`src/rtl/debug_run_controller.sv`:
```
// Host-driven sequencer for the MIPS_DLX pipeline: loads instruction memory from
// a byte stream, then runs free or single-steps the pipeline until a halt retires.
module debug_run_controller #(
   parameter logic [31:0] HALT_WORD = 32'hFFFF_FFFF,
   parameter int unsigned ADDR_W    = 10
) (
   input  logic              clock,
   input  logic              reset,
   input  logic [7:0]        rx_data,
   input  logic              rx_valid,
   input  logic              wb_halt,
   output logic              pipe_enable,
   output logic              pipe_reset,
   output logic              imem_we,
   output logic [ADDR_W-1:0] imem_addr,
   output logic [31:0]       imem_wdata,
   output logic [31:0]       cycle_count,
   output logic [2:0]        state,
   output logic              done
);

   localparam logic [2:0] IDLE    = 3'd0;
   localparam logic [2:0] LD_CNT  = 3'd1;
   localparam logic [2:0] LD_DATA = 3'd2;
   localparam logic [2:0] RUN     = 3'd3;
   localparam logic [2:0] STEP    = 3'd4;
   localparam logic [2:0] DONE    = 3'd5;

   localparam logic [7:0] CMD_LOAD  = 8'h4C;
   localparam logic [7:0] CMD_RUN   = 8'h52;
   localparam logic [7:0] CMD_STEP  = 8'h53;
   localparam logic [7:0] CMD_QUIT  = 8'h51;
   localparam logic [7:0] CMD_TICK  = 8'h73;

   localparam logic [ADDR_W-1:0] ADDR_ONE = ADDR_W'(1);

   logic [1:0] byte_idx;
   logic [8:0] words_left;

   logic cmd_quit;
   logic cmd_tick;
   logic halt_seen;
   logic step_halt;

   assign cmd_quit  = rx_valid && (rx_data == CMD_QUIT);
   assign cmd_tick  = rx_valid && (rx_data == CMD_TICK);
   // wb_halt still reflects the old pipeline contents while pipe_reset is high
   assign halt_seen = wb_halt && !pipe_reset;
   assign step_halt = halt_seen && (pipe_enable || cmd_tick);

   always_ff @(posedge clock) begin
      if (reset) begin
         state       <= IDLE;
         pipe_enable <= 1'b0;
         pipe_reset  <= 1'b0;
         imem_we     <= 1'b0;
         imem_addr   <= '0;
         imem_wdata  <= '0;
         cycle_count <= '0;
         done        <= 1'b0;
         byte_idx    <= '0;
         words_left  <= '0;
      end else begin
         imem_we    <= 1'b0;
         pipe_reset <= 1'b0;

         if (imem_we)
            imem_addr <= imem_addr + ADDR_ONE;

         if (pipe_enable && (cycle_count != '1))
            cycle_count <= cycle_count + 32'd1;

         case (state)
            IDLE: begin
               pipe_enable <= 1'b0;
               if (rx_valid) begin
                  if (rx_data == CMD_LOAD) begin
                     state <= LD_CNT;
                  end else if (rx_data == CMD_RUN) begin
                     state       <= RUN;
                     pipe_reset  <= 1'b1;
                     cycle_count <= '0;
                  end else if (rx_data == CMD_STEP) begin
                     state       <= STEP;
                     pipe_reset  <= 1'b1;
                     cycle_count <= '0;
                  end
               end
            end

            LD_CNT: begin
               if (rx_valid) begin
                  words_left <= (rx_data == 8'h00) ? 9'd256 : {1'b0, rx_data};
                  imem_addr  <= '0;
                  byte_idx   <= '0;
                  state      <= LD_DATA;
               end
            end

            LD_DATA: begin
               if (rx_valid) begin
                  imem_wdata <= {imem_wdata[23:0], rx_data};
                  byte_idx   <= byte_idx + 2'd1;
                  if (byte_idx == 2'd3) begin
                     imem_we    <= 1'b1;
                     words_left <= words_left - 9'd1;
                     if (words_left == 9'd1)
                        state <= IDLE;
                  end
               end
            end

            RUN: begin
               // the cycle that samples the halt was enabled; it is counted above
               if (halt_seen || cmd_quit) begin
                  state       <= DONE;
                  pipe_enable <= 1'b0;
                  done        <= 1'b1;
               end else begin
                  pipe_enable <= 1'b1;
               end
            end

            STEP: begin
               pipe_enable <= 1'b0;
               if (step_halt) begin
                  state <= DONE;
                  done  <= 1'b1;
               end else if (cmd_quit) begin
                  state <= IDLE;
               end else if (cmd_tick) begin
                  pipe_enable <= 1'b1;
               end
            end

            DONE: begin
               pipe_enable <= 1'b0;
               if (rx_valid) begin
                  state <= IDLE;
                  done  <= 1'b0;
               end
            end

            default: begin
               state       <= IDLE;
               pipe_enable <= 1'b0;
               done        <= 1'b0;
            end
         endcase
      end
   end

endmodule

```
`config.mk`:
```
export PLATFORM = asap7
export DESIGN_NAME = debug_run_controller
export DESIGN_NICKNAME = d
export VERILOG_FILES = /design/src/rtl/debug_run_controller.sv
export SDC_FILE = /design/constraint.sdc
export NUM_CORES = 1
export LEC_CHECK = 0
export ABC_AREA = 1
export BUFFER_PORTS_ARGS = -buffer_cell BUFx2_ASAP7_75t_R
export CELL_PAD_IN_SITES_DETAIL_PLACEMENT = 1
export CELL_PAD_IN_SITES_GLOBAL_PLACEMENT = 1
export CORE_ASPECT_RATIO = 1.2
export CORE_MARGIN = 0.5
export CORE_UTILIZATION = 44
export CORNER = TC
export DETAILED_ROUTE_END_ITERATION = 16
export PLACE_DENSITY_LB_ADDON = 0.3
export SLEW_MARGIN = 30
export SYNTH_ARGS = -nofsm -noshare
export SYNTH_HDL_FRONTEND = slang
export SYNTH_SLANG_ARGS = --single-unit
```
`constraint.sdc`:
```
# times in ps, capacitances in fF
create_clock -name clock -period 430 [get_ports clock]
set_input_delay 21.5 -clock clock [delete_from_list [all_inputs] [get_ports clock]]
set_output_delay 21.5 -clock clock [all_outputs]
set_load 1 [all_outputs]
```
`asap7_excerpts/config.mk`:
```
# Excerpt of asap7/config.mk
# The design's config.mk overrides what is set with ?=.
export DONT_USE_CELLS          = *x1p*_ASAP7* *xp*_ASAP7*
export DONT_USE_CELLS          += SDF* ICG*
export IO_PLACER_H             ?= M4
export IO_PLACER_V             ?= M5
export PLACE_DENSITY ?= 0.60
export MIN_ROUTING_LAYER       ?= M2
export MIN_CLK_ROUTING_LAYER   ?= M4
export MAX_ROUTING_LAYER       ?= M7
```
`asap7_excerpts/tech.lef`:
```
# Excerpt of asap7/lef/asap7_tech_1x_201209.lef
LAYER M2
  TYPE ROUTING ;
  DIRECTION HORIZONTAL ;
  WIDTH 0.018 ;
  PITCH 0.045 0.036 ;
END M2
LAYER M3
  TYPE ROUTING ;
  DIRECTION VERTICAL ;
  PITCH 0.036 ;
  WIDTH 0.018 ;
END M3
LAYER M4
  TYPE ROUTING ;
  DIRECTION HORIZONTAL ;
  PITCH 0.048 ;
  WIDTH 0.024 ;
END M4
LAYER M5
  TYPE ROUTING ;
  DIRECTION VERTICAL ;
  PITCH 0.048 ;
  WIDTH 0.024 ;
END M5
LAYER M6
  TYPE ROUTING ;
  DIRECTION HORIZONTAL ;
  PITCH 0.064 ;
  WIDTH 0.032 ;
END M6
LAYER M7
  TYPE ROUTING ;
  DIRECTION VERTICAL ;
  PITCH 0.064 ;
  WIDTH 0.032 ;
  TYPE ROUTING ;
  DIRECTION VERTICAL ;
END M7
# Excerpt of asap7/lef/asap7sc7p5t_28_R_1x_220121a.lef
SITE asap7sc7p5t
  CLASS CORE ;
  SIZE 0.054 BY 0.270 ;
END asap7sc7p5t
```
`asap7_excerpts/setRC.tcl`:
```
# Excerpt of asap7/setRC.tcl
# kohm/um and fF/um, for estimates until the routed wires are extracted.
set_layer_rc -layer M2 -resistance 4.62311E-02 -capacitance 1.84542E-01
set_layer_rc -layer M3 -resistance 3.63251E-02 -capacitance 1.53955E-01
set_layer_rc -layer M4 -resistance 2.03083E-02 -capacitance 1.89434E-01
set_layer_rc -layer M5 -resistance 1.93005E-02 -capacitance 1.71593E-01
set_layer_rc -layer M6 -resistance 1.18619E-02 -capacitance 1.76146E-01
set_layer_rc -layer M7 -resistance 1.25311E-02 -capacitance 1.47030E-01
set_wire_rc -signal -resistance 3.23151E-02 -capacitance 1.73323E-01
set_wire_rc -clock -resistance 5.13971E-02 -capacitance 1.44549E-01
```
`asap7_excerpts/cells.lib`:
```
/* An excerpt, not the whole library; the values are those that the flow read. It holds, for a
   selection of cell families, the type with the most instances after synthesis of the first run. It
   also covers part of the worst setup path after synthesis of the first run. Delay tables are given
   for some arcs of that path, cut to the rows and columns near its slews and loads. All files have
   the units and conditions of the first. Other cells, attributes and tables are omitted. */
/* asap7/lib/NLDM/asap7sc7p5t_AO_RVT_TT_nldm_211120.lib.gz */
library (asap7sc7p5t_AO_RVT_TT_nldm_211120) {
  delay_model : table_lookup;
  capacitive_load_unit (1,ff);
  leakage_power_unit : "1pW";
  time_unit : "1ps";
  voltage_unit : "1V";
  nom_temperature : 25;
  nom_voltage : 0.7;
  operating_conditions (PVT_0P7V_25C) {
    process : 1;
    temperature : 25;
    voltage : 0.7;
  }
  lu_table_template (delay_template_7x7_x1) {
    variable_1 : input_net_transition;
    variable_2 : total_output_net_capacitance;
  }
  cell (AOI21x1_ASAP7_75t_R) {
    area : 0.11664;
    pin (Y) {
      direction : output;
      function : "(!A1 * !B) + (!A2 * !B)";
      timing () {
        related_pin : "A2";
        timing_sense : negative_unate;
        timing_type : combinational;
        cell_rise (delay_template_7x7_x1) {
          index_1 ("10, 20");
          index_2 ("2.88, 5.76, 11.52");
          values ( \
            "20.0967, 31.2791, 53.5571", \
            "22.8172, 33.9947, 56.2696" \
          );
        }
      }
    }
    pin (A1) {
      direction : input;
      capacitance : 1.11252;
    }
    pin (A2) {
      direction : input;
      capacitance : 0.963289;
    }
    pin (B) {
      direction : input;
      capacitance : 1.13437;
    }
  }
}
/* asap7/lib/NLDM/asap7sc7p5t_INVBUF_RVT_TT_nldm_220122.lib.gz */
library (asap7sc7p5t_INVBUF_RVT_TT_nldm_211120) {
  lu_table_template (delay_template_7x7_x1) {
    variable_1 : input_net_transition;
    variable_2 : total_output_net_capacitance;
  }
  cell (INVx1_ASAP7_75t_R) {
    area : 0.04374;
    leakage_power () {
      value : 51.1588;
    }
    pin (Y) {
      direction : output;
      function : "!A";
    }
    pin (A) {
      direction : input;
      capacitance : 0.619928;
    }
  }
  cell (INVx3_ASAP7_75t_R) {
    area : 0.0729;
    pin (Y) {
      direction : output;
      function : "!A";
      timing () {
        related_pin : "A";
        timing_sense : negative_unate;
        timing_type : combinational;
        cell_fall (delay_template_7x7_x1) {
          index_1 ("10, 20, 40, 80");
          index_2 ("1.44, 2.88, 5.76");
          values ( \
            "6.43062, 8.34563, 11.4836", \
            "8.38607, 10.9878, 14.9703", \
            "10.9016, 14.5221, 19.9901", \
            "14.0775, 19.1248, 26.7309" \
          );
        }
      }
    }
    pin (A) {
      direction : input;
      capacitance : 1.76686;
    }
  }
}
/* asap7/lib/NLDM/asap7sc7p5t_OA_RVT_TT_nldm_211120.lib.gz */
library (asap7sc7p5t_OA_RVT_TT_nldm_211120) {
  cell (OA21x2_ASAP7_75t_R) {
    area : 0.10206;
    leakage_power () {
      value : 177.822;
    }
    pin (Y) {
      direction : output;
      function : "(A1 * B) + (A2 * B)";
    }
    pin (A1) {
      direction : input;
      capacitance : 0.554684;
    }
    pin (A2) {
      direction : input;
      capacitance : 0.584891;
    }
    pin (B) {
      direction : input;
      capacitance : 0.572654;
    }
  }
}
/* asap7/lib/NLDM/asap7sc7p5t_SEQ_RVT_TT_nldm_220123.lib */
library (asap7sc7p5t_SEQ_RVT_TT_nldm_220123) {
  lu_table_template (delay_template_7x7) {
    variable_1 : input_net_transition;
    variable_2 : total_output_net_capacitance;
  }
  cell (DFFHQNx1_ASAP7_75t_R) {
    area : 0.2916;
    leakage_power () {
      value : 229.737;
    }
    pin (QN) {
      direction : output;
      function : "IQN";
      timing () {
        related_pin : "CLK";
        timing_sense : non_unate;
        timing_type : rising_edge;
        cell_rise (delay_template_7x7) {
          index_1 ("5, 10, 20");
          index_2 ("2.88, 5.76, 11.52");
          values ( \
            "59.6949, 73.0025, 96.6372", \
            "61.4278, 74.7336, 98.3684", \
            "64.6866, 77.9935, 101.628" \
          );
        }
      }
    }
    pin (CLK) {
      direction : input;
      capacitance : 0.474736;
    }
    pin (D) {
      direction : input;
      capacitance : 0.558822;
    }
    ff (IQN,IQNN) {
      clocked_on : "CLK";
      next_state : "!D";
    }
  }
}
/* asap7/lib/NLDM/asap7sc7p5t_SIMPLE_RVT_TT_nldm_211120.lib.gz */
library (asap7sc7p5t_SIMPLE_RVT_TT_nldm_211120) {
  lu_table_template (delay_template_7x7_x1) {
    variable_1 : input_net_transition;
    variable_2 : total_output_net_capacitance;
  }
  cell (AND3x2_ASAP7_75t_R) {
    area : 0.10206;
    pin (Y) {
      direction : output;
      function : "(A * B * C)";
      timing () {
        related_pin : "A";
        timing_sense : positive_unate;
        timing_type : combinational;
        cell_rise (delay_template_7x7_x1) {
          index_1 ("5, 10, 20, 40");
          index_2 ("1.44, 2.88");
          values ( \
            "26.8962, 31.1326", \
            "28.2226, 32.5626", \
            "31.0709, 35.2807", \
            "36.7671, 40.9843" \
          );
        }
      }
    }
    pin (A) {
      direction : input;
      capacitance : 0.590458;
    }
    pin (B) {
      direction : input;
      capacitance : 0.550805;
    }
    pin (C) {
      direction : input;
      capacitance : 0.584114;
    }
  }
  cell (NAND2x1_ASAP7_75t_R) {
    area : 0.08748;
    leakage_power () {
      value : 91.2355;
    }
    pin (Y) {
      direction : output;
      function : "(!A) + (!B)";
    }
    pin (A) {
      direction : input;
      capacitance : 0.990183;
    }
    pin (B) {
      direction : input;
      capacitance : 0.990331;
    }
  }
  cell (NAND2x2_ASAP7_75t_R) {
    area : 0.1458;
    pin (Y) {
      direction : output;
      function : "(!A) + (!B)";
      timing () {
        related_pin : "B";
        timing_sense : negative_unate;
        timing_type : combinational;
        cell_rise (delay_template_7x7_x1) {
          index_1 ("10, 20, 40");
          index_2 ("2.88, 5.76");
          values ( \
            "13.3457, 19.2224", \
            "16.9193, 22.8014", \
            "22.6464, 30.0821" \
          );
        }
      }
    }
    pin (A) {
      direction : input;
      capacitance : 1.92205;
    }
    pin (B) {
      direction : input;
      capacitance : 2.03952;
    }
  }
}
```
# Use of the excerpt's cells after synthesis of the first run
synth_cell_usage:
  columns: ["cell_type", "n", "area_um2"]
  rows:
  - ["INVx1", 111, 4.855]
  - ["DFFHQNx1", 92, 26.827]
  - ["OA21x2", 75, 7.654]
  - ["NAND2x1", 70, 6.124]
  - ["AOI21x1", 27, 3.149]
  - ["AND3x2", 4, 0.408]
  - ["INVx3", 2, 0.146]
  - ["NAND2x2", 1, 0.146]
  - ["other types (23)", 249, 24.582]
  - ["all cells", 631, 73.891]

# Slew, load and delay along the worst setup path after synthesis of the first run
# OpenSTA, ideal clock, no wires.
synth_launch:
  kind: "register -> register"
  launch_clk_at_ps: 0.0
synth_path_arcs:
  columns: ["cell_type", "arc", "edges", "input_transition_ps", "fanout", "output_load_fF", "cell_delay_ps", "t_out_ps"]
  rows:
  - ["DFFHQNx1", "CLK->QN", "rise->rise", 0.0, 3, 3.47, 60.7, 60.7]
  - ["NOR2x2", "A->Y", "rise->fall", 42.0, 5, 3.55, 23.7, 84.4]
  - ["NAND3x1", "A->Y", "fall->rise", 24.6, 3, 4.14, 30.8, 115.2]
  - ["NOR2x2", "A->Y", "rise->fall", 49.2, 3, 3.58, 25.2, 140.4]
  - ["NAND2x2", "B->Y", "fall->rise", 26.3, 4, 3.89, 21.0, 161.4]
  - ["INVx3", "A->Y", "rise->fall", 25.6, 2, 1.95, 10.1, 171.5]
  - ["AOI21x1", "A2->Y", "fall->rise", 10.6, 9, 8.61, 42.5, 213.9]
  - ["BUFx6f", "A->Y", "rise->rise", 80.6, 10, 7.11, 35.2, 249.1]
  - ["AO21x1", "A1->Y", "rise->rise", 16.9, 1, 0.59, 18.8, 267.9]
  - ["AND3x2", "A->Y", "rise->rise", 10.4, 1, 0.56, 25.7, 293.6]
synth_path_end:
  arrival_time_ps: 293.6
  required_time_ps: 409.8
  path_slack_ps: 116.3

==> results.json, run 1 <==
{
  "status": "finished, final reports clean",
  "flow.area_growth_from_synthesis_pct": 16.6,
  "grt_start_max_net_pins": 41,
  "n_fill_cell": 1241,
  "max_freq_mhz": 2820,
  "avgSynthCellArea_um2": 0.117,
  "final_net_count": 753,
  "setup.worst_path.end_class": "register",
  "timing.critical_path.from_type": "register",
  "i_o_pins": 93,
  "cts_tree": "done",
  "fin_cells": 850,
  "min_delay_worst_endpoint": "words_left[4]",
  "place.port_buffers": 92,
  "placement_rows": 52,
  "clock-sinks": 92,
  "regToRegEndpoint": "cycle_count[5]",
  "total_power_uw": 433,
  "finalHoldViolCount": 0,
  "sequential_cell_area_um2": 26.8,
  "drt_wl_total_um": 1550,
  "die_h_um": 15.2,
  "finalMaxSlewViolations": 0,
  "cts.path.max_buffers": 2,
  "final_weighted_congestion_in_routability_driven_placement": 0.566,
  "clock_transition_at_the_registers_of_the_reported_paths_ps": 37,
  "reg2regPathDepth": 9,
  "holdCritStartpoint": "rx_data[4]",
  "hold_path.class": "input port to register",
  "critical-path-top-cell-by-count": "NOR2x2_ASAP7_75t_R",
  "vdd_ir_drop_max_mv": 1.56,
  "grt.overflow.total": 0,
  "groute.usage.overall": 0.103,
  "ys_seq_area_frac": 0.363,
  "post_drt_wl_per_cell_um": 1.82,
  "detailedRoute.firstIterationViolations": 92,
  "place_inst": 815,
  "crit_path_max_fanout": 13,
  "cts.htree.levels": 3,
  "antenna-diode-count": 0,
  "path_class": "register to register",
  "numCtsBuffers": 9,
  "synthesis.instances": 631,
  "final-setup-viol-count": 0,
  "synth.net_count": 643,
  "ys_warn_count": 1,
  "layout_min_cycle_time_ps": 355,
  "r2r-start": "cycle_count[1]",
  "max_slew.worst_pin.slew_ps": 132,
  "initial_utilization": 0.447,
  "hold_depth": 4,
  "route.detailed.vias_per_inst": 6.37,
  "mappedNetlistArea_um2": 73.9,
  "route.vias.total": 5417,
  "die_width_um": 12.8,
  "area_of_the_die_um2": 195,
  "grt_setup_unrepaired": "false",
  "post-route-drc-count": 0,
  "path_delay_family": "simple AND/OR/NAND/NOR gates",
  "detail_route.first_pass.iterations": 3,
  "multiInputGateArea_um2": 40.2,
  "postcts_resize_cnt": 0,
  "clock-skew-final_ps": 7.29,
  "synth_top_cell_by_area": "DFFHQNx1_ASAP7_75t_R",
  "power_per_cell_area_nw_per_um2": 5030,
  "synthFlopType": "DFFHQNx1_ASAP7_75t_R",
  "synth.distinct_cells": 31,
  "synth_top_cell_area_share": 0.363,
  "final.setup.tns_ps": 0,
  "cp_slowest_stage_delay_ps": 75,
  "design.core.area_um2": 165,
  "crit_arrival_ps": 412,
  "place_hpwl_um": 1170,
  "critPathBufInv": 2,
  "critical-path-slowest-cell": "DFFHQNx1_ASAP7_75t_R",
  "asyncSetResetFlopFracSynth": 0,
  "drt.antenna.violating_nets": 0,
  "drive_gt1_frac": 0.340,
  "grt_pass1_wl_um": 2580,
  "postLayoutCoreUtil": 0.521,
  "finalCritPeriodShare": 0.825,
  "slew_headroom": 0.588,
  "synth.ff_latch_count": 92,
  "static-leakage-power_nw": 84.0,
  "timing.critical_path.required_ps": 487,
  "setup.reg_to_reg.worst_slack_ps": 75,
  "first_global_vias": 5639,
  "root_buffer": "BUFx4_ASAP7_75t_R",
  "clock_latency_ps": 71,
  "synth_top_cells_by_area": "DFFHQNx1_ASAP7_75t_R 36%, OA21x2_ASAP7_75t_R 10%, NAND2x1_ASAP7_75t_R 8.3%",
  "worstPathCellList": "NOR2x2 -> NAND3x1 -> NOR2x2 -> NAND2x2 -> INVx3 -> AOI21x1 -> BUFx3 -> AO21x1 -> AND3x2",
  "max-cap-violations": 0
}
flip-flops by register name, indices dropped and copies added, names as in the netlist:
signal,flops
pipe_reset,1
cycle_count,32
imem_addr,10
state,3
imem_we,1
byte_idx,2
imem_wdata,32
pipe_enable,1
words_left,9
done,1
worst max path at each step:
stage                               from  cells past startpoint             end  slack [ps]
after floorplan           cycle_count[0]                      9  cycle_count[2]         116
after global placement    cycle_count[1]                      9  cycle_count[5]          86
after detailed placement  cycle_count[0]                      9  cycle_count[5]          79
after CTS                 cycle_count[1]                      9  cycle_count[5]          78
after global routing      cycle_count[1]                      9  cycle_count[7]          60
final                     cycle_count[1]                      9  cycle_count[5]          75
synth_stat cells (all sizes together), types with 5 or more instances:
| cell | number |
|---|---|
| AND2 | 23 |
| AND3 | 33 |
| AO21 | 35 |
| AOI21 | 27 |
| BUF | 18 |
| DFFHQN | 92 |
| INV | 121 |
| NAND2 | 71 |
| NAND3 | 18 |
| NOR2 | 71 |
| NOR3 | 5 |
| OA21 | 75 |
| OAI21 | 22 |
| OR3 | 6 |
stage by stage:
stage	setup WS (ps)	cell area, um2	hold WS [ps]
3_3_place_gp	86.4	82.8	57.1
5_1_grt	59.6	86.2	5.88
3_5_place_dp	79.5	82.8	57.4
4_1_cts	77.8	86.2	6.63
2_1_floorplan	116	73.9	32.3
6_report	75.3	86.2	9.37
power by group:
group          internal [mW]  switching [mW]
sequential             0.251       0.0000858
clock                 0.0521           0.109
combinational        0.00752          0.0135
layout by cell type, fill, tap and decap left out, types with 2 or more instances in the layout:
cell                  synthesis  final
AND3x2_ASAP7_75t_R            4      4
OR3x1_ASAP7_75t_R             6      6
BUFx2_ASAP7_75t_R            16    111
BUFx4_ASAP7_75t_R             0      9
INVx5_ASAP7_75t_R             1      4
NAND3x1_ASAP7_75t_R          18     18
AND5x1_ASAP7_75t_R            3      3
DFFHQNx1_ASAP7_75t_R         92     92
NAND2x1_ASAP7_75t_R          70     70
OA21x2_ASAP7_75t_R           75     75
INVx3_ASAP7_75t_R             2      2
AO21x1_ASAP7_75t_R           35     35
XNOR2x2_ASAP7_75t_R           2      2
OAI21x1_ASAP7_75t_R          22     22
NOR2x1_ASAP7_75t_R           69     69
NOR3x1_ASAP7_75t_R            5      5
AOI21x1_ASAP7_75t_R          27     27
AND3x1_ASAP7_75t_R           29     29
INVx2_ASAP7_75t_R             7      7
NOR2x2_ASAP7_75t_R            2      2
BUFx3_ASAP7_75t_R             1      6
INVx1_ASAP7_75t_R           111    111
OA211x2_ASAP7_75t_R           3      3
AND2x2_ASAP7_75t_R           23     23
INVx8_ASAP7_75t_R             0      3
timing repair:
item,in CTS,in global routing
hold buffers,19,0
endpoints found under the hold margin,18,0
setup buffers,0,0
final cells by class:
type / instances / share of cell area
multi-input cells: 400 / 0.466
flip-flops and latches: 92 / 0.311
repair buffers: 117 / 0.100
inverters: 121 / 0.0640
well taps: 104 / 0.0352
clock inverters: 7 / 0.0127
clock buffers: 9 / 0.0107
tightest hold or removal path, delay by kind of cell:
family / cells / cell delay, ps
compound gates: 2 / 33
buf+inv: 2 / 39
layer usage:
layer / routed length [um] / part of all wire / GRT usage
M6: 0 / 0 / 0
M5: 58 / 0.037 / 0.0367
M3: 831 / 0.54 / 0.229
M7: 0 / 0 / 0
M2: 572 / 0.37 / 0.204
M4: 86 / 0.056 / 0.0267
cells by family after synthesis:
logic type,after synthesis,share of synthesized area
flip-flops,92,0.363
buffers and inverters,139,0.0935
XOR/XNOR,3,0.00651
AND/OR/NAND/NOR,231,0.301
AO/OA/AOI/OAI,166,0.236
Power figures use the tool's default switching activity.
==> run 2, diff against run 1 <==
--- a/config.mk
+++ b/config.mk
@@ -11,7 +11,7 @@
 export CELL_PAD_IN_SITES_GLOBAL_PLACEMENT = 1
 export CORE_ASPECT_RATIO = 1.2
 export CORE_MARGIN = 0.5
-export CORE_UTILIZATION = 44
+export CORE_UTILIZATION = 40
 export CORNER = TC
 export DETAILED_ROUTE_END_ITERATION = 16
 export PLACE_DENSITY_LB_ADDON = 0.3
==> constraint.sdc (replaced) <==
# times in ps, capacitances in fF
create_clock -name clock -period 290 [get_ports clock]
set_input_delay 14.5 -clock clock [delete_from_list [all_inputs] [get_ports clock]]
set_output_delay 14.5 -clock clock [all_outputs]
set_load 1 [all_outputs]
==> results.json, run 2 (synthesis results as in run 1) <==
{
  "status": "finished, final reports clean",
  "worst_hold_slack_ps": 4.58,
  "drt.antenna.violating_nets": 0,
  "layout_min_cycle_time_ps": 279,
  "timing.critical_path.required_ps": 346,
  "route.detailed.vias_per_inst": 6.22,
  "i_o_pins": 93,
  "final_net_count": 823,
  "drive_gt1_frac": 0.402,
  "detailedPlace.worstSlack_ps": 6.34,
  "grt.overflow.total": 0,
  "numCtsBuffers": 9,
  "first_global_vias": 5996,
  "path_class": "register to register",
  "hold_path.class": "input port to register",
  "route.m4.wl_um": 93,
  "combPwrFrac": 0.051,
  "finalHoldViolCount": 0,
  "reg_top3": "cycle_count: 32 flops, imem_wdata: 32 flops, imem_addr: 10 flops",
  "drt_wl_total_um": 1680,
  "post-route-worst-setup-slack_ps": 10.8,
  "flow.area_growth_from_synthesis_pct": 25.1,
  "static-leakage-power_nw": 98.7,
  "mostFrequentLayoutCells": "112 x BUFx2_ASAP7_75t_R, 110 x INVx1_ASAP7_75t_R, 92 x DFFHQNx1_ASAP7_75t_R, 75 x OA21x2_ASAP7_75t_R, 73 x BUFx3_ASAP7_75t_R",
  "slew_headroom": 0.682,
  "max_freq_mhz": 3580,
  "place_hpwl_um": 1310,
  "place.port_buffers": 92,
  "cell_internal_power_uw": 465,
  "design.core.area_um2": 180,
  "clock-sinks": 92,
  "final_weighted_congestion_in_routability_driven_placement": 0.573,
  "grt_start_max_net_pins": 41,
  "place_inst": 886,
  "netSwitchingFraction": 0.253,
  "setup.worst_path.end_class": "register",
  "clock-skew-final_ps": 5.62,
  "p_clk_frac": 0.349,
  "area_of_the_die_um2": 213,
  "grt_setup_unrepaired": "false",
  "share_seq_of_total_power": 0.599,
  "clock_transition_at_the_registers_of_the_reported_paths_ps": 29,
  "wl_m3_um": 939,
  "cts_tree": "done",
  "root_buffer": "BUFx4_ASAP7_75t_R",
  "layout.cells.most_common": "BUFx2_ASAP7_75t_R",
  "fin_cells": 924,
  "power_per_cell_area_nw_per_um2": 6730,
  "final-setup-viol-count": 0,
  "max-cap-violations": 0,
  "antenna-diode-count": 0,
  "die_width_um": 13.4,
  "post-route-drc-count": 0,
  "crit_path_max_fanout": 5,
  "finalMaxSlewViolations": 0,
  "route.vias.total": 5747,
  "clock_latency_ps": 67,
  "die_h_um": 15.9,
  "groute.usage.overall": 0.101,
  "detailedRoute.firstIterationViolations": 74,
  "grt_pass1_wl_um": 2740,
  "wl_m2_um": 602,
  "timing.critical_path.from_type": "register",
  "post_drt_wl_per_cell_um": 1.82,
  "finalCritPeriodShare": 0.963,
  "vdd_ir_drop_max_mv": 3.49,
  "total_switching_power_uw": 157,
  "initial_utilization": 0.410,
  "cts.htree.levels": 3,
  "cts.path.max_buffers": 2,
  "crit_arrival_ps": 335,
  "max_slew.worst_pin.slew_ps": 102,
  "detail_route.first_pass.iterations": 3,
  "placement_rows": 54
}
[run 2: repair_timing]
item	CTS	global route
hold buffers	19	0
setup buffers	0	3
endpoints found under the setup margin	0	9
hold endpoints to repair	19	0
gates resized for setup	0	4
[run 2: worst paths after layout]
kind / startpoint / endpoint / slack [ps] / cells after the start
setup / recovery: state[0] / state[0] / 11 / 9
setup reg to reg: state[0] / state[0] / 11 / 9
hold / removal: rx_data[4] / words_left[4] / 5 / 4
hold reg to reg: imem_addr[5] / imem_addr[5] / 64 / 2
[run 2: per-layer routing]
layer	track usage	part of all wire	up-vias
M1	-	-	2364
M2	0.193	0.36	3127
M3	0.240	0.56	202
M4	0.0209	0.055	54
M5	0.0282	0.029	0
M6	0	0	0
M7	0	0	-
[run 2: cell type report]
class                           instances  area, um2
Clock buffer                           12       1.22
Clock inverter                          4      0.394
Fill cell                            1346       87.9
Inverter                              121       5.54
Multi-Input combinational cell        400       40.4
Sequential cell                        92       26.8
Tap cell                              108       3.15
Timing Repair Buffer                  187       14.9
[run 2: critical path: stages, from the launching register on]
cell	delay [ps]
DFFHQNx1_ASAP7_75t_R	60
BUFx3_ASAP7_75t_R	27
INVx1_ASAP7_75t_R	15
BUFx3_ASAP7_75t_R	24
AND3x1_ASAP7_75t_R	43
NAND2x1_ASAP7_75t_R	20
NAND3x1_ASAP7_75t_R	29
BUFx3_ASAP7_75t_R	26
OAI21x1_ASAP7_75t_R	11
AOI21x1_ASAP7_75t_R	13
[run 2: stage by stage]
step / utilization / TNS [ps] / instance area (um2) / power (mW)
finish: 0.513 / 0 / 92.4 / 0.622
global route: 0.513 / 0 / 92.4 / 0.639
CTS: 0.511 / 0 / 92.0 / 0.626
detailed placement: 0.494 / 0 / 89.0 / 0.417
global placement: 0.494 / 0 / 89.0 / 0.417
floorplan: - / -88.9 / 74.1 / 0.409
[run 2: power groups by stage]
stage                     Combinational [mW]  Clock (mW)  Sequential (mW)
after detailed placement              0.0275           0            0.389
final                                 0.0319       0.217            0.373
after global placement                0.0271           0            0.389
after CTS                             0.0318       0.221            0.373
after floorplan                       0.0194           0            0.389
after global routing                  0.0338       0.232            0.373
==> run 3, diff against run 2 <==
--- a/config.mk
+++ b/config.mk
@@ -9,7 +9,6 @@
 export BUFFER_PORTS_ARGS = -buffer_cell BUFx2_ASAP7_75t_R
 export CELL_PAD_IN_SITES_DETAIL_PLACEMENT = 1
 export CELL_PAD_IN_SITES_GLOBAL_PLACEMENT = 1
-export CORE_ASPECT_RATIO = 1.2
 export CORE_MARGIN = 0.5
 export CORE_UTILIZATION = 40
 export CORNER = TC
==> results.json, run 3 (synthesis results as in run 1) <==
{
  "status": "finished, final reports clean",
  "finalHoldViolCount": 0,
  "layout.cells.most_common": "BUFx2_ASAP7_75t_R",
  "drt_wl_total_um": 1660,
  "timing.critical_path.required_ps": 346,
  "total_power_uw": 668,
  "detailedRoute.firstIterationViolations": 88,
  "detail_route.first_pass.iterations": 4,
  "flow.area_growth_from_synthesis_pct": 24.9,
  "area_of_the_die_um2": 213,
  "top_usage_layer": "M2",
  "grt_start_max_net_pins": 39,
  "holdCritStartpoint": "rx_data[4]",
  "cts.path.max_buffers": 2,
  "design_area_um2": 92.3,
  "final.setup.tns_ps": 0,
  "post-route-drc-count": 0,
  "finalCritPeriodShare": 0.983,
  "first_global_vias": 5670,
  "crit_arrival_ps": 341,
  "regToRegEndpoint": "cycle_count[18]",
  "drt.antenna.violating_nets": 0,
  "power_per_cell_area_nw_per_um2": 7240,
  "numCtsBuffers": 9,
  "final_weighted_congestion_in_routability_driven_placement": 0.547,
  "die_width_um": 14.6,
  "max-cap-violations": 0,
  "max_freq_mhz": 3510,
  "grt.m4_usage": 0.0262,
  "clock-sinks": 92,
  "reg2regPathDepth": 9,
  "clock_latency_ps": 69,
  "postLayoutCoreUtil": 0.506,
  "post-route-worst-setup-slack_ps": 4.88,
  "reg_top3": "cycle_count: 32 flops, imem_wdata: 32 flops, imem_addr: 10 flops",
  "place_area_um2": 86.1,
  "route.detailed.vias_per_inst": 6.28,
  "post_drt_wl_per_cell_um": 1.85,
  "path_class": "register to register",
  "groute.usage.overall": 0.0966,
  "timing.critical_path.from_type": "register",
  "cts.htree.levels": 3,
  "place_inst": 847,
  "clock_transition_at_the_registers_of_the_reported_paths_ps": 33,
  "placement_rows": 50,
  "detailedPlace.worstSlack_ps": -5.04,
  "design.core.area_um2": 182,
  "worst_hold_slack_ps": 4.55,
  "max_slew.worst_pin.slew_ps": 98.7,
  "crit_path_max_fanout": 8,
  "antenna-diode-count": 0,
  "clock-skew-final_ps": 5.79,
  "setup.reg_to_reg.worst_slack_ps": 5,
  "place_hpwl_um": 1240,
  "hold_depth": 4,
  "cts_tree": "done",
  "root_buffer": "BUFx4_ASAP7_75t_R",
  "globalRoutem3Util": 0.204,
  "final-setup-viol-count": 0,
  "die_h_um": 14.6,
  "vdd_ir_drop_max_mv": 2.75,
  "grt_setup_unrepaired": "true",
  "setup.worst_path.end_class": "register",
  "initial_utilization": 0.405,
  "i_o_pins": 93,
  "place.port_buffers": 92,
  "grt.overflow.total": 0,
  "final_net_count": 807,
  "slew_headroom": 0.692,
  "r2r-start": "cycle_count[6]",
  "layout_min_cycle_time_ps": 285,
  "drive_gt1_frac": 0.396,
  "route.vias.total": 5651,
  "grt_pass1_wl_um": 2660,
  "static-leakage-power_nw": 97.0,
  "mostFrequentLayoutCells": "111 x BUFx2_ASAP7_75t_R, 110 x INVx1_ASAP7_75t_R, 92 x DFFHQNx1_ASAP7_75t_R, 75 x OA21x2_ASAP7_75t_R",
  "gr-usage-m2": 0.211,
  "hold_path.class": "input port to register",
  "min_delay_worst_endpoint": "words_left[4]",
  "fin_cells": 900,
  "finalMaxSlewViolations": 0
}
-- run 3: cell type report --
| cell class | instances | area [um2] |
|---|---|---|
| Fill cell | 1317 | 90.0 |
| Multi-Input combinational cell | 400 | 40.9 |
| Sequential cell | 92 | 26.8 |
| Timing Repair Buffer | 171 | 13.6 |
| Inverter | 121 | 5.54 |
| Tap cell | 100 | 2.92 |
| Clock buffer | 10 | 1.36 |
| Clock inverter | 6 | 1.15 |
-- run 3: worst max-delay path: stages, from the launching register on --
cell                  delay, ps
DFFHQNx1_ASAP7_75t_R         63
NOR2x1_ASAP7_75t_R           25
NAND3x2_ASAP7_75t_R          27
NOR2x2_ASAP7_75t_R           20
NAND2x2_ASAP7_75t_R          22
INVx3_ASAP7_75t_R            11
AOI21x1_ASAP7_75t_R          22
BUFx3_ASAP7_75t_R            34
AO21x1_ASAP7_75t_R           21
AND3x2_ASAP7_75t_R           26
-- run 3: what timing repair did --
item | in CTS | in global routing
hold buffers | 19 | 0
gates resized for setup | 2 | 12
endpoints found under the hold margin | 19 | 0
setup endpoints to repair | 12 | 29
pin swaps | 1 | 14
cloned | 1 | 1
setup buffers | 2 | 14
-- run 3: power by group --
group          internal, mW  switching [mW]  total (mW)
logic                0.0117          0.0201      0.0319
clock network         0.107           0.157       0.264
registers             0.372       0.0000759       0.372
total                 0.491           0.177       0.668
-- run 3: how the worst max path moves through the flow --
stage | start | cells after the start | slack [ps] | to
3_5_place_dp | cycle_count[1] | 10 | -5 | cycle_count[26]
2_1_floorplan | cycle_count[6] | 9 | -16 | cycle_count[2]
5_1_grt | cycle_count[6] | 9 | -7 | cycle_count[18]
4_1_cts | cycle_count[1] | 10 | -2 | cycle_count[26]
3_3_place_gp | cycle_count[0] | 10 | 4 | cycle_count[26]
6_report | cycle_count[6] | 9 | 5 | cycle_count[18]
-- run 3: metal layers --
metal	vias up	wire [um]
M4	58	107
M3	205	859
M6	0	0
M1	2330	-
M7	-	0
M2	3058	654
M5	0	41
